--- config.mk ---
export PLATFORM = ihp-sg13g2
export DESIGN_NAME = uart_tx
export DESIGN_NICKNAME = d
export VERILOG_FILES = /design/src/rtl/uart_tx.sv
export SDC_FILE = /design/constraint.sdc
export NUM_CORES = 1
export LEC_CHECK = 0
export BUFFER_PORTS_ARGS = -buffer_cell sg13g2_buf_2
export CORE_ASPECT_RATIO = 1.5
export CORE_MARGIN = 25
export CORE_UTILIZATION = 55
export CTS_CLUSTER_SIZE = 7
export DETAILED_ROUTE_END_ITERATION = 16
export GPL_ROUTABILITY_DRIVEN = 1
export PLACE_DENSITY = 0.77
export SYNTH_ARGS = -nofsm -noshare
export SYNTH_HDL_FRONTEND = slang
export SYNTH_SLANG_ARGS = --single-unit
export TNS_END_PERCENT = 1
--- constraint.sdc ---
create_clock -name clk -period 2.2 [get_ports clk]
set_input_delay 0.22 -clock clk [delete_from_list [all_inputs] [get_ports clk]]
set_output_delay 0.22 -clock clk [all_outputs]
set_load 0.02 [all_outputs]
--- src/rtl/uart_tx.sv ---
// rtl/uart_tx.sv - serializing UART transmitter: start, LSB-first data, optional parity, stop
module uart_tx #(
    parameter int DATA_WIDTH = 8
) (
    input  logic                  clk,
    input  logic                  rst,
    input  logic [DATA_WIDTH-1:0] P_DATA,
    input  logic                  DATA_VALID,
    input  logic                  PAR_EN,
    input  logic                  PAR_TYP,
    input  logic [5:0]            prescale,
    output logic                  TX_OUT,
    output logic                  busy,
    output logic                  tx_done
);

    localparam int BW = (DATA_WIDTH > 1) ? $clog2(DATA_WIDTH) : 1;
    localparam logic [BW-1:0] LAST_BIT = BW'(DATA_WIDTH - 1);

    typedef enum logic [2:0] {
        IDLE   = 3'd0,
        START  = 3'd1,
        DATA   = 3'd2,
        PARITY = 3'd3,
        STOP   = 3'd4
    } state_t;

    state_t                  state_q, state_d;
    logic [5:0]              edge_q, edge_d;
    logic [BW-1:0]           bit_q, bit_d;
    logic [DATA_WIDTH-1:0]   data_q, data_d;
    logic                    par_en_q, par_en_d;
    logic                    par_bit_q, par_bit_d;
    logic [5:0]              prescale_q, prescale_d;
    logic                    tx_q, tx_d;
    logic                    last_edge;

    // prescale 0 makes the compare value 63, giving a 64-cycle bit
    assign last_edge = (edge_q == (prescale_q - 6'd1));

    always_comb begin
        state_d    = state_q;
        edge_d     = edge_q;
        bit_d      = bit_q;
        data_d     = data_q;
        par_en_d   = par_en_q;
        par_bit_d  = par_bit_q;
        prescale_d = prescale_q;
        tx_d       = 1'b1;

        if (state_q == IDLE) begin
            if (DATA_VALID) begin
                state_d    = START;
                edge_d     = 6'd0;
                bit_d      = '0;
                data_d     = P_DATA;
                par_en_d   = PAR_EN;
                par_bit_d  = (^P_DATA) ^ PAR_TYP;
                prescale_d = prescale;
            end
        end else if (last_edge) begin
            edge_d = 6'd0;
            case (state_q)
                START:  state_d = DATA;
                DATA: begin
                    if (bit_q == LAST_BIT) begin
                        bit_d   = '0;
                        state_d = par_en_q ? PARITY : STOP;
                    end else begin
                        bit_d = bit_q + 1'b1;
                    end
                end
                PARITY: state_d = STOP;
                STOP:   state_d = IDLE;
                default: state_d = IDLE;
            endcase
        end else begin
            edge_d = edge_q + 6'd1;
        end

        // Line level is registered from the next state so it flips exactly at bit boundaries
        case (state_d)
            START:   tx_d = 1'b0;
            DATA:    tx_d = data_d[bit_d];
            PARITY:  tx_d = par_bit_d;
            default: tx_d = 1'b1;
        endcase
    end

    always_ff @(posedge clk) begin
        if (rst) begin
            state_q    <= IDLE;
            edge_q     <= 6'd0;
            bit_q      <= '0;
            data_q     <= '0;
            par_en_q   <= 1'b0;
            par_bit_q  <= 1'b0;
            prescale_q <= 6'd0;
            tx_q       <= 1'b1;
        end else begin
            state_q    <= state_d;
            edge_q     <= edge_d;
            bit_q      <= bit_d;
            data_q     <= data_d;
            par_en_q   <= par_en_d;
            par_bit_q  <= par_bit_d;
            prescale_q <= prescale_d;
            tx_q       <= tx_d;
        end
    end

    assign TX_OUT  = tx_q;
    assign busy    = (state_q != IDLE);
    assign tx_done = (state_q == STOP) && last_edge;

endmodule

==> reports/metrics.cfg, run 1 <==
[outcome]
outcome = finished, final reports clean

[power]
p_per_area_nw_per_um2 = 308
sw_frac_of_total_pct = 20.3
pwr-share-clk_pct = 23.4
leakagePower_nw = 143
p_comb_share_pct = 14.1
max-vdd-ir-drop_mv = 3.50
seqPwrFrac_pct = 62.6
internal_power_mw = 0.976
p_total_mw = 1.22
p_switching_mw = 0.248

[detailed_routing]
ant_nets = 0
vias = 1716
totalWireLength_mm = 6.04
drc = 0
drt_iter0_drc = 117
routed_via_density = 5.80
dr.pass1.iters = 4
wl_per_cell_um = 20.4

[logic_synthesis]
synth_seq_area_share_pct = 41.5
synth.area.mux_share_pct = 6.94
synthCells = 232
synth_area_um2 = 3430
synth_seq_cells = 29
synth.area.top_cells = dfrbpq_1, nand2_1, mux2_1
avgSynthCellArea_um2 = 14.8
ys_warn_count = 1
synth_compound_area_share_pct = 10.9
synth.most_common_cell = nand2_1
synth.top_cell.area_share_pct = 41.5
synth_xor_area_share_pct = 5.51
ys_types = 32
yosys.area_share.simple_pct = 30.7
synth_comb_area_leader = simple AND/OR/NAND/NOR gates
netlist_top_cells_count = nand2_1, dfrbpq_1, nor2_1, a21oi_1, mux2_1
yosys.area.top_type = dfrbpq_1
yosys_most_used_dff = dfrbpq_1

[sta]
hold_ws_ns = 0.143
fin_crit_sh_pct = 89.2
slew_headroom_pct = 82.9
finalCriticalPeriod_ns = 1.96
fin_skew_ns = 0.00654
grt_setup_unrepaired = false
finalSetupTns_ns = 0
final.setup.worst_slack_ns = 0.238
drv_fanout = 0
worst_slew_pin_slew_ns = 0.428
slew_viol_final = 0
fmax_mhz = 510
finalHoldViolations = 0
setup_viol = 0

[floorplan]
pin_count = 22
tap_cells = 0
die_area_um2 = 16800
std_cell_rows = 25
initial_core_util_pct = 56.8
die_w_um = 114
die_y_um = 147
core_area_um2 = 6030

[layout]
fin_area_um2 = 3980
insertedDiodeCount = 0
layout-drive-gt1-share_pct = 12.2
synthToLayoutAreaGrowth_pct = 16.0
fillerInstances = 322
layoutNonFillerInstCount = 296
fin_util_pct = 65.9
nNetsFinal = 314

[setup_path]
crit_path_end_kind = flop
arrival_ns = 2.07
setup.worst_path.start_class = flop
worstPathRequired_ns = 2.30
cp_max_fo = 6
crit_type = flop to flop

[clocking]
post-cts-setup-buffers = 0
clock_sinks = 29
clk_latency_ns = 0.22
htreeDepth = 3
cts_inserted_buffers = 9
cts_tree = built
clockBufferDepth = 2
root_buffer = buf_4
clkSlewWorstSetupHoldPaths_ns = 0.04
ctsResizeCount = 0
cts_hold_buf = 0

[placement]
routabilityCongestion = 0.469
io_buffers = 21
place_ws_ns = 0.274
dp_hpwl_mm = 4.79
numPlacedInstances = 284
dpl_cell_area_um2 = 3830

[hold_path]
hp-class = input pin to flop

[grt]
grt_max_degree = 9
grt_overflow = 0
grt_pass1_wl_mm = 10.1
grt_use_total_pct = 5.54
grt_pass1_vias = 1689
antenna_found_initial = 0

[run]
maxCapViolCount = 0

## worst max-delay path, stage by stage, from the launching register on
cell and delay (ns):
dfrbpq_1 0.22, nor4_2 0.21, xnor2_1 0.10, a221oi_1 0.34
or4_1 0.28, mux2_1 0.19, or4_1 0.21, a221oi_1 0.16
a21o_1 0.13
## cell type report
cell class | count | area (um^2) | area share, %
Multi-Input combinational cell | 181 | 1850 | 46.6
Sequential cell | 29 | 1420 | 35.7
Timing Repair Buffer | 35 | 292 | 7.35
Tie cell | 29 | 210 | 5.29
Clock buffer | 9 | 131 | 3.29
Inverter | 10 | 54.4 | 1.37
Clock inverter | 3 | 16.3 | 0.411
## routing by layer
layer	track usage, %	vias up	routed length (um)
Metal5	0	-	0
Metal4	0.139	0	212
Metal3	7.33	48	2320
Metal2	15.5	745	3510
Metal1	-	923	-
## power groups by stage
| stage | combinational (mW) | clock [mW] | sequential (mW) |
|---|---|---|---|
| after global routing | 0.194 | 0.316 | 0.768 |
| after CTS | 0.172 | 0.293 | 0.766 |
| after floorplan | 0.122 | 0 | 0.770 |
| final | 0.172 | 0.286 | 0.766 |
| after detailed placement | 0.172 | 0 | 0.774 |
| after global placement | 0.170 | 0 | 0.773 |
## cells in the final DEF (no fill, tap or decap), types with 2 or more instances in the layout
| cell type | count |
|---|---|
| a21oi_1 | 21 |
| a221oi_1 | 5 |
| a22oi_1 | 4 |
| and2_1 | 8 |
| buf_1 | 14 |
| buf_2 | 21 |
| buf_4 | 9 |
| dfrbpq_1 | 29 |
| inv_1 | 13 |
| mux2_1 | 12 |
| nand2_1 | 33 |
| nand2b_1 | 6 |
| nand3_1 | 6 |
| nand4_1 | 2 |
| nor2_1 | 25 |
| nor2b_1 | 8 |
| nor3_1 | 9 |
| nor4_1 | 7 |
| nor4_2 | 2 |
| o21ai_1 | 6 |
| or2_1 | 2 |
| or3_1 | 2 |
| or3_2 | 2 |
| or4_1 | 3 |
| tiehi | 29 |
| xnor2_1 | 10 |
| xor2_1 | 3 |
## flip-flops by register name, indices dropped and copies added, names as in the netlist
| signal | count |
|---|---|
| TX_OUT | 1 |
| bit_q | 3 |
| data_q | 8 |
| edge_q | 6 |
| par_bit_q | 1 |
| par_en_q | 1 |
| prescale_q | 6 |
| state_q | 3 |
## cell families (layout without fill, tap and decap cells)
kind of cell,count (synthesis),in the layout
simple gates,118,118
xor+xnor,13,13
mux,13,13
flops,29,29
other cells,1,29
compound gates,37,37
buf+inv,21,57
## final timing paths
kind                                    start          to  slack, ns  cells after the start
worst max-delay path            prescale_q[0]      TX_OUT       0.24                      8
worst max register to register  prescale_q[0]      TX_OUT       0.24                      8
worst min register to register      data_q[0]   data_q[0]       0.30                      2
worst min-delay path                      rst  state_q[2]       0.14                      2
Power figures use the tool's default switching activity.
==> run 2: changes to the inputs <==
Settings changed: CORE_MARGIN 25 to 17, RECOVER_POWER set to 50.
==> run 2 against run 1 <==
Final cell count shrank 0.68%. Clock power about the same. Flip-flop and latch count did not move. Non-clock buffer count fell by 2. Utilization down 0.30 points. Final area shrank 0.46%. Sequential share of layout area up 0.16 points. Sequential power about the same. Critical endpoint unchanged. Highest routed layer unchanged.
==> reports/metrics.cfg, run 2 (synthesis results as in run 1) <==
[layout]
nNetsFinal = 312  ; -0.64%
top_regs = data_q: 8 flops, edge_q: 6 flops, prescale_q: 6 flops
final_cell_mix = nand2_1, dfrbpq_1, tiehi
insertedDiodeCount = 0  ; unchanged
largest_reg_flops = 8  ; unchanged
regMostFlops = data_q
final_common_cell = nand2_1
layout-drive-gt1-share_pct = 11.6  ; -0.60 points
synthToLayoutAreaGrowth_pct = 15.5

[floorplan]
die_area_um2 = 12900  ; -23%
die_w_um = 98.4  ; -14%
tap_cells = 0  ; unchanged
initial_core_util_pct = 56.8  ; unchanged
pin_count = 22  ; unchanged
std_cell_rows = 25  ; unchanged
die_y_um = 131  ; -11%
core_area_um2 = 6030  ; unchanged

[grt]
grt_overflow = 0  ; unchanged
grt_use_metal4_pct = 0.554  ; +0.41 points
grt_use_total_pct = 7.24  ; +1.7 points
grt_max_degree = 9  ; unchanged
metal3_usage_pct = 9.22  ; +1.9 points
use_metal2_pct = 20.4  ; +4.9 points
antenna_found_initial = 0  ; unchanged
grt_pass1_vias = 1690  ; +0.059%
grt-busiest-layer = Metal2
grt_pass1_wl_mm = 10.0  ; -1.4%

[setup_path]
reg2reg_slack_ns = 0.25  ; about the same
critPathTopFamily = simple AND/OR/NAND/NOR gates
path_cells = nor4_2, xnor2_1, a221oi_1, or4_1, mux2_1, or4_1, a221oi_1, a21o_1
arrival_ns = 2.06  ; about the same
setup.worst_path.start_class = flop
slowest_delay_ns = 0.35  ; about the same
crit_start = prescale_q[0]
cp_slowest_cell = a221oi_1
worstPathRequired_ns = 2.31  ; about the same
reg2reg_depth = 8  ; unchanged
crit_type = flop to flop
crit_path_end_kind = flop
cp_max_fo = 6  ; unchanged
critPathBufInv = 0  ; unchanged
crit_path_end = TX_OUT
critical_path_depth = 8  ; unchanged
reg2reg_from = prescale_q[0]
worstReg2RegEnd = TX_OUT

[detailed_routing]
vias = 1723  ; +0.41%
wl_per_cell_um = 20.3  ; -0.57%
drt_iter0_drc = 117  ; unchanged
dr.pass1.iters = 4  ; unchanged
drc = 0  ; unchanged
ant_nets = 0  ; unchanged
totalWireLength_mm = 5.97  ; -1.2%
routed_via_density = 5.86  ; +1.1%

[sta]
fmax_mhz = 512  ; +0.36%
fin_skew_ns = 0.00338  ; -0.00316 ns
fin_crit_sh_pct = 88.9  ; -0.32 points
hold_ws_ns = 0.165  ; +0.0214 ns
drv_fanout = 0  ; unchanged
setup_viol = 0  ; unchanged
finalHoldViolations = 0  ; unchanged
grt_setup_unrepaired = false
finalSetupTns_ns = 0  ; unchanged
slew_viol_final = 0  ; unchanged
slew_headroom_pct = 83.8  ; +0.88 points
finalCriticalPeriod_ns = 1.95  ; -0.00697 ns
worst_slew_pin_slew_ns = 0.406  ; -0.0221 ns
final.setup.worst_slack_ns = 0.245  ; +0.00697 ns

[clocking]
clkSlewWorstSetupHoldPaths_ns = 0.04  ; about the same
htreeDepth = 3  ; unchanged
post-cts-setup-buffers = 0  ; unchanged
ctsResizeCount = 0  ; unchanged
clk_latency_ns = 0.23  ; about the same
cts_tree = built
clockBufferDepth = 2  ; unchanged
cts_inserted_buffers = 9  ; unchanged
clock_sinks = 29  ; unchanged
cts_hold_buf = 0  ; unchanged
root_buffer = buf_4

[power]
p_per_area_nw_per_um2 = 309  ; +0.29%
leakagePower_nw = 142  ; -0.80%
max-vdd-ir-drop_mv = 3.21  ; -8.3%

[run]
maxCapViolCount = 0  ; unchanged

[placement]
place_ws_ns = 0.306  ; +0.0329 ns
routabilityCongestion = 0.491  ; +4.5%
dp_hpwl_mm = 4.78  ; -0.30%
io_buffers = 21  ; unchanged

[hold_path]
hp-class = input pin to flop

[outcome]
outcome = finished, final reports clean

[run 2: cell count changes in the layout (fill, tap and decap cells not counted), sizes merged]
| cell | delta |
|---|---|
| buf | -2 |
[run 2: where the power goes]
part | internal (mW) | switching [mW] | total [mW]
logic | 0.0702 | 0.102 | 0.172
clock network | 0.153 | 0.131 | 0.285
registers | 0.751 | 0.0151 | 0.766
total | 0.974 | 0.248 | 1.22
[run 2: worst min-delay path by stage]
stage,start,endpoint,cells past startpoint
2_1_floorplan,data_q[0],data_q[0],2
3_3_place_gp,data_q[0],data_q[0],2
3_5_place_dp,data_q[7],data_q[7],2
4_1_cts,PAR_EN,par_en_q,3
5_1_grt,PAR_EN,par_en_q,3
6_report,PAR_EN,par_en_q,3
[run 2: tightest hold or removal path: cells and delay by family]
family / cells / cell delay, ns
AOI/OAI and AO/OA: 1 / 0.05
and+or+nand+nor: 1 / 0.03
buffers and inverters: 1 / 0.06
[run 2: per-stage QoR]
stage                     std cells  power [mW]  util [%]  area, um^2
final                           294        1.22      65.6        3960
after global routing            294        1.28      65.6        3960
after CTS                       294        1.23      65.7        3960
after detailed placement        282       0.945      63.2        3810
after global placement          282       0.941      63.2        3810
after floorplan                 260       0.892         -        3630
[run 2: final cells by class]
type | instances | area (um^2)
tie | 29 | 210
fill | 326 | 2080
clock buffer | 9 | 131
inverter | 10 | 54.4
multi-input combinational | 181 | 1850
timing repair buffer | 33 | 274
sequential | 29 | 1420
clock inverter | 3 | 16.3
[run 2: metal layers]
layer | vias to the layer above | routed length [um]
Metal3 | 50 | 2230
Metal2 | 758 | 3450
Metal1 | 915 | -
Metal5 | - | 0
Metal4 | 0 | 291
==> run 3: changes to the inputs <==
Settings changed: BUFFER_PORTS_ARGS -buffer_cell sg13g2_buf_2 to not set, CORE_ASPECT_RATIO 1.5 to not set, DONT_BUFFER_PORTS set to 1, PLACE_DENSITY 0.77 to 0.72.
==> run 3 against run 2 <==
Fmax rose by 0.92%. Non-clock buffer count fell by 26. Via count fell by 6.6%. Critical path type unchanged.
==> reports/metrics.cfg, run 3 (synthesis results as in run 1) <==
[power]
max-vdd-ir-drop_mv = 3.04  ; -5.5%
leakagePower_nw = 148  ; +4.0%
sw_frac_of_total_pct = 19.6  ; -0.70 points
internal_power_mw = 0.962  ; -1.2%
seqPwrFrac_pct = 64.2  ; +1.5 points
p_comb_share_pct = 12.2  ; -1.9 points
p_switching_mw = 0.235  ; -5.4%
p_total_mw = 1.20  ; -2.0%
p_per_area_nw_per_um2 = 321  ; +3.8%
pwr-share-clk_pct = 23.7  ; +0.4 points

[layout]
nNetsFinal = 286  ; -8.3%
final_common_cell = nand2_1
layout-drive-gt1-share_pct = 5.60  ; -6.0 points
top_regs = data_q: 8 flops, edge_q: 6 flops, prescale_q: 6 flops
insertedDiodeCount = 0  ; unchanged
synthToLayoutAreaGrowth_pct = 9.00
regMostFlops = data_q
final_cell_mix = nand2_1, dfrbpq_1, tiehi
largest_reg_flops = 8  ; unchanged

[floorplan]
core_area_um2 = 5910  ; -2.0%
pin_count = 22  ; unchanged
std_cell_rows = 20  ; -20%
initial_core_util_pct = 57.9  ; +1.1 points
die_y_um = 113  ; -14%
die_area_um2 = 12800  ; -0.86%
tap_cells = 0  ; unchanged
die_w_um = 113  ; +15%

[clocking]
ctsResizeCount = 0  ; unchanged
clockBufferDepth = 2  ; unchanged
clk_latency_ns = 0.22  ; about the same
cts_inserted_buffers = 9  ; unchanged
clock_sinks = 29  ; unchanged
post-cts-setup-buffers = 0  ; unchanged
cts_tree = built
root_buffer = buf_4
clkSlewWorstSetupHoldPaths_ns = 0.04  ; about the same
cts_hold_buf = 0  ; unchanged
htreeDepth = 3  ; unchanged

[setup_path]
worstReg2RegEnd = TX_OUT
path_cells = nor4_2, xnor2_1, a221oi_1, or4_1, mux2_1, or4_1, a221oi_1, a21o_1
cp_max_fo = 6  ; unchanged
crit_path_end_kind = flop
crit_type = flop to flop
arrival_ns = 2.04  ; -0.02 ns
crit_start = prescale_q[0]
reg2reg_slack_ns = 0.26  ; +0.02 ns
cp_slowest_cell = a221oi_1
worstPathRequired_ns = 2.31  ; about the same
crit_path_end = TX_OUT
slowest_delay_ns = 0.33  ; -0.02 ns
setup.worst_path.start_class = flop
reg2reg_from = prescale_q[0]
reg2reg_depth = 8  ; unchanged

[detailed_routing]
drt_iter0_drc = 85  ; -27%
dr.pass1.iters = 4  ; unchanged
wl_metal4_um = 165  ; -43%
totalWireLength_mm = 5.79  ; -2.9%
vias = 1609  ; -6.6%
wl_metal2_mm = 2.91  ; -16%
routed_via_density = 6.00  ; +2.4%
drc = 0  ; unchanged
routed-wl-metal3_mm = 2.71  ; +22%
ant_nets = 0  ; unchanged
wl_per_cell_um = 21.6  ; +6.5%

[placement]
routabilityCongestion = 0.501  ; +2.0%
dp_hpwl_mm = 4.35  ; -9.0%
io_buffers = 0  ; -100%

[sta]
drv_fanout = 0  ; unchanged
hold_ws_ns = 0.0453  ; -0.120 ns
finalCriticalPeriod_ns = 1.94  ; -0.0179 ns
fmax_mhz = 516  ; +0.92%
finalSetupTns_ns = 0  ; unchanged
worst_slew_pin_slew_ns = 0.444  ; +0.0380 ns
setup_viol = 0  ; unchanged
grt_setup_unrepaired = false
slew_viol_final = 0  ; unchanged
finalHoldViolations = 0  ; unchanged
fin_crit_sh_pct = 88.0  ; -0.81 points
slew_headroom_pct = 82.3  ; -1.5 points
fin_skew_ns = 0.00428  ; +0.000900 ns

[grt]
grt_pass1_wl_mm = 9.65  ; -3.5%
antenna_found_initial = 0  ; unchanged
grt_pass1_vias = 1640  ; -3.0%
grt_max_degree = 30  ; +21
grt_use_total_pct = 6.96  ; -0.28 points
grt_overflow = 0  ; unchanged

[hold_path]
hp-class = input pin to flop

[run]
maxCapViolCount = 0  ; unchanged

[outcome]
outcome = finished, final reports clean

run 3: cell count changes in the layout (fill, tap and decap cells not counted):
cell,before,now
buf_1,14,7
buf_2,19,0
run 3: final cells by class:
class                      instances  area (um^2)
fill                             323         2180
multi-input combinational        181         1850
sequential                        29         1420
tie                               29          210
clock buffer                       9          131
inverter                          10         54.4
timing repair buffer               7         50.8
clock inverter                     3         16.3
run 3: how the worst min path moves through the flow:
| stage | startpoint | to | slack, ns | depth (start not counted) |
|---|---|---|---|---|
| floorplan | data_q[0] | data_q[0] | 0.27 | 2 |
| global placement | data_q[0] | data_q[0] | 0.28 | 2 |
| detailed placement | data_q[0] | data_q[0] | 0.28 | 2 |
| CTS | rst | state_q[0] | 0.05 | 1 |
| global route | rst | state_q[0] | 0.02 | 1 |
| finish | rst | state_q[2] | 0.05 | 1 |
run 3: per-layer routing:
metal	GRT usage [%]	share of wire, %
Metal2	17.2	50
Metal3	11.3	47
Metal4	0	2.8
Metal5	0	0
run 3: critical path, delay by kind of cell (launching register included):
| family | cells | cell delay, ns |
|---|---|---|
| simple gates | 3 | 0.68 |
| xor+xnor | 1 | 0.10 |
| mux | 1 | 0.19 |
| compound gates | 3 | 0.62 |
| flops | 1 | 0.22 |
run 3: power by group through the flow:
stage / Sequential (mW) / Clock (mW) / Combinational, mW
after floorplan: 0.770 / 0 / 0.122
after CTS: 0.769 / 0.292 / 0.145
final: 0.769 / 0.283 / 0.146
after global placement: 0.775 / 0 / 0.143
after global routing: 0.771 / 0.322 / 0.165
after detailed placement: 0.777 / 0 / 0.143
run 3: metrics by stage:
step           util (%)  area, um^2  setup WS [ns]  cells
6_report           63.1        3730          0.263    268
5_1_grt            63.1        3730         0.0999    268
4_1_cts            63.1        3730          0.265    268
3_5_place_dp       60.6        3590          0.293    256
3_3_place_gp       60.6        3590          0.354    256
2_1_floorplan         -        3630          0.448    260
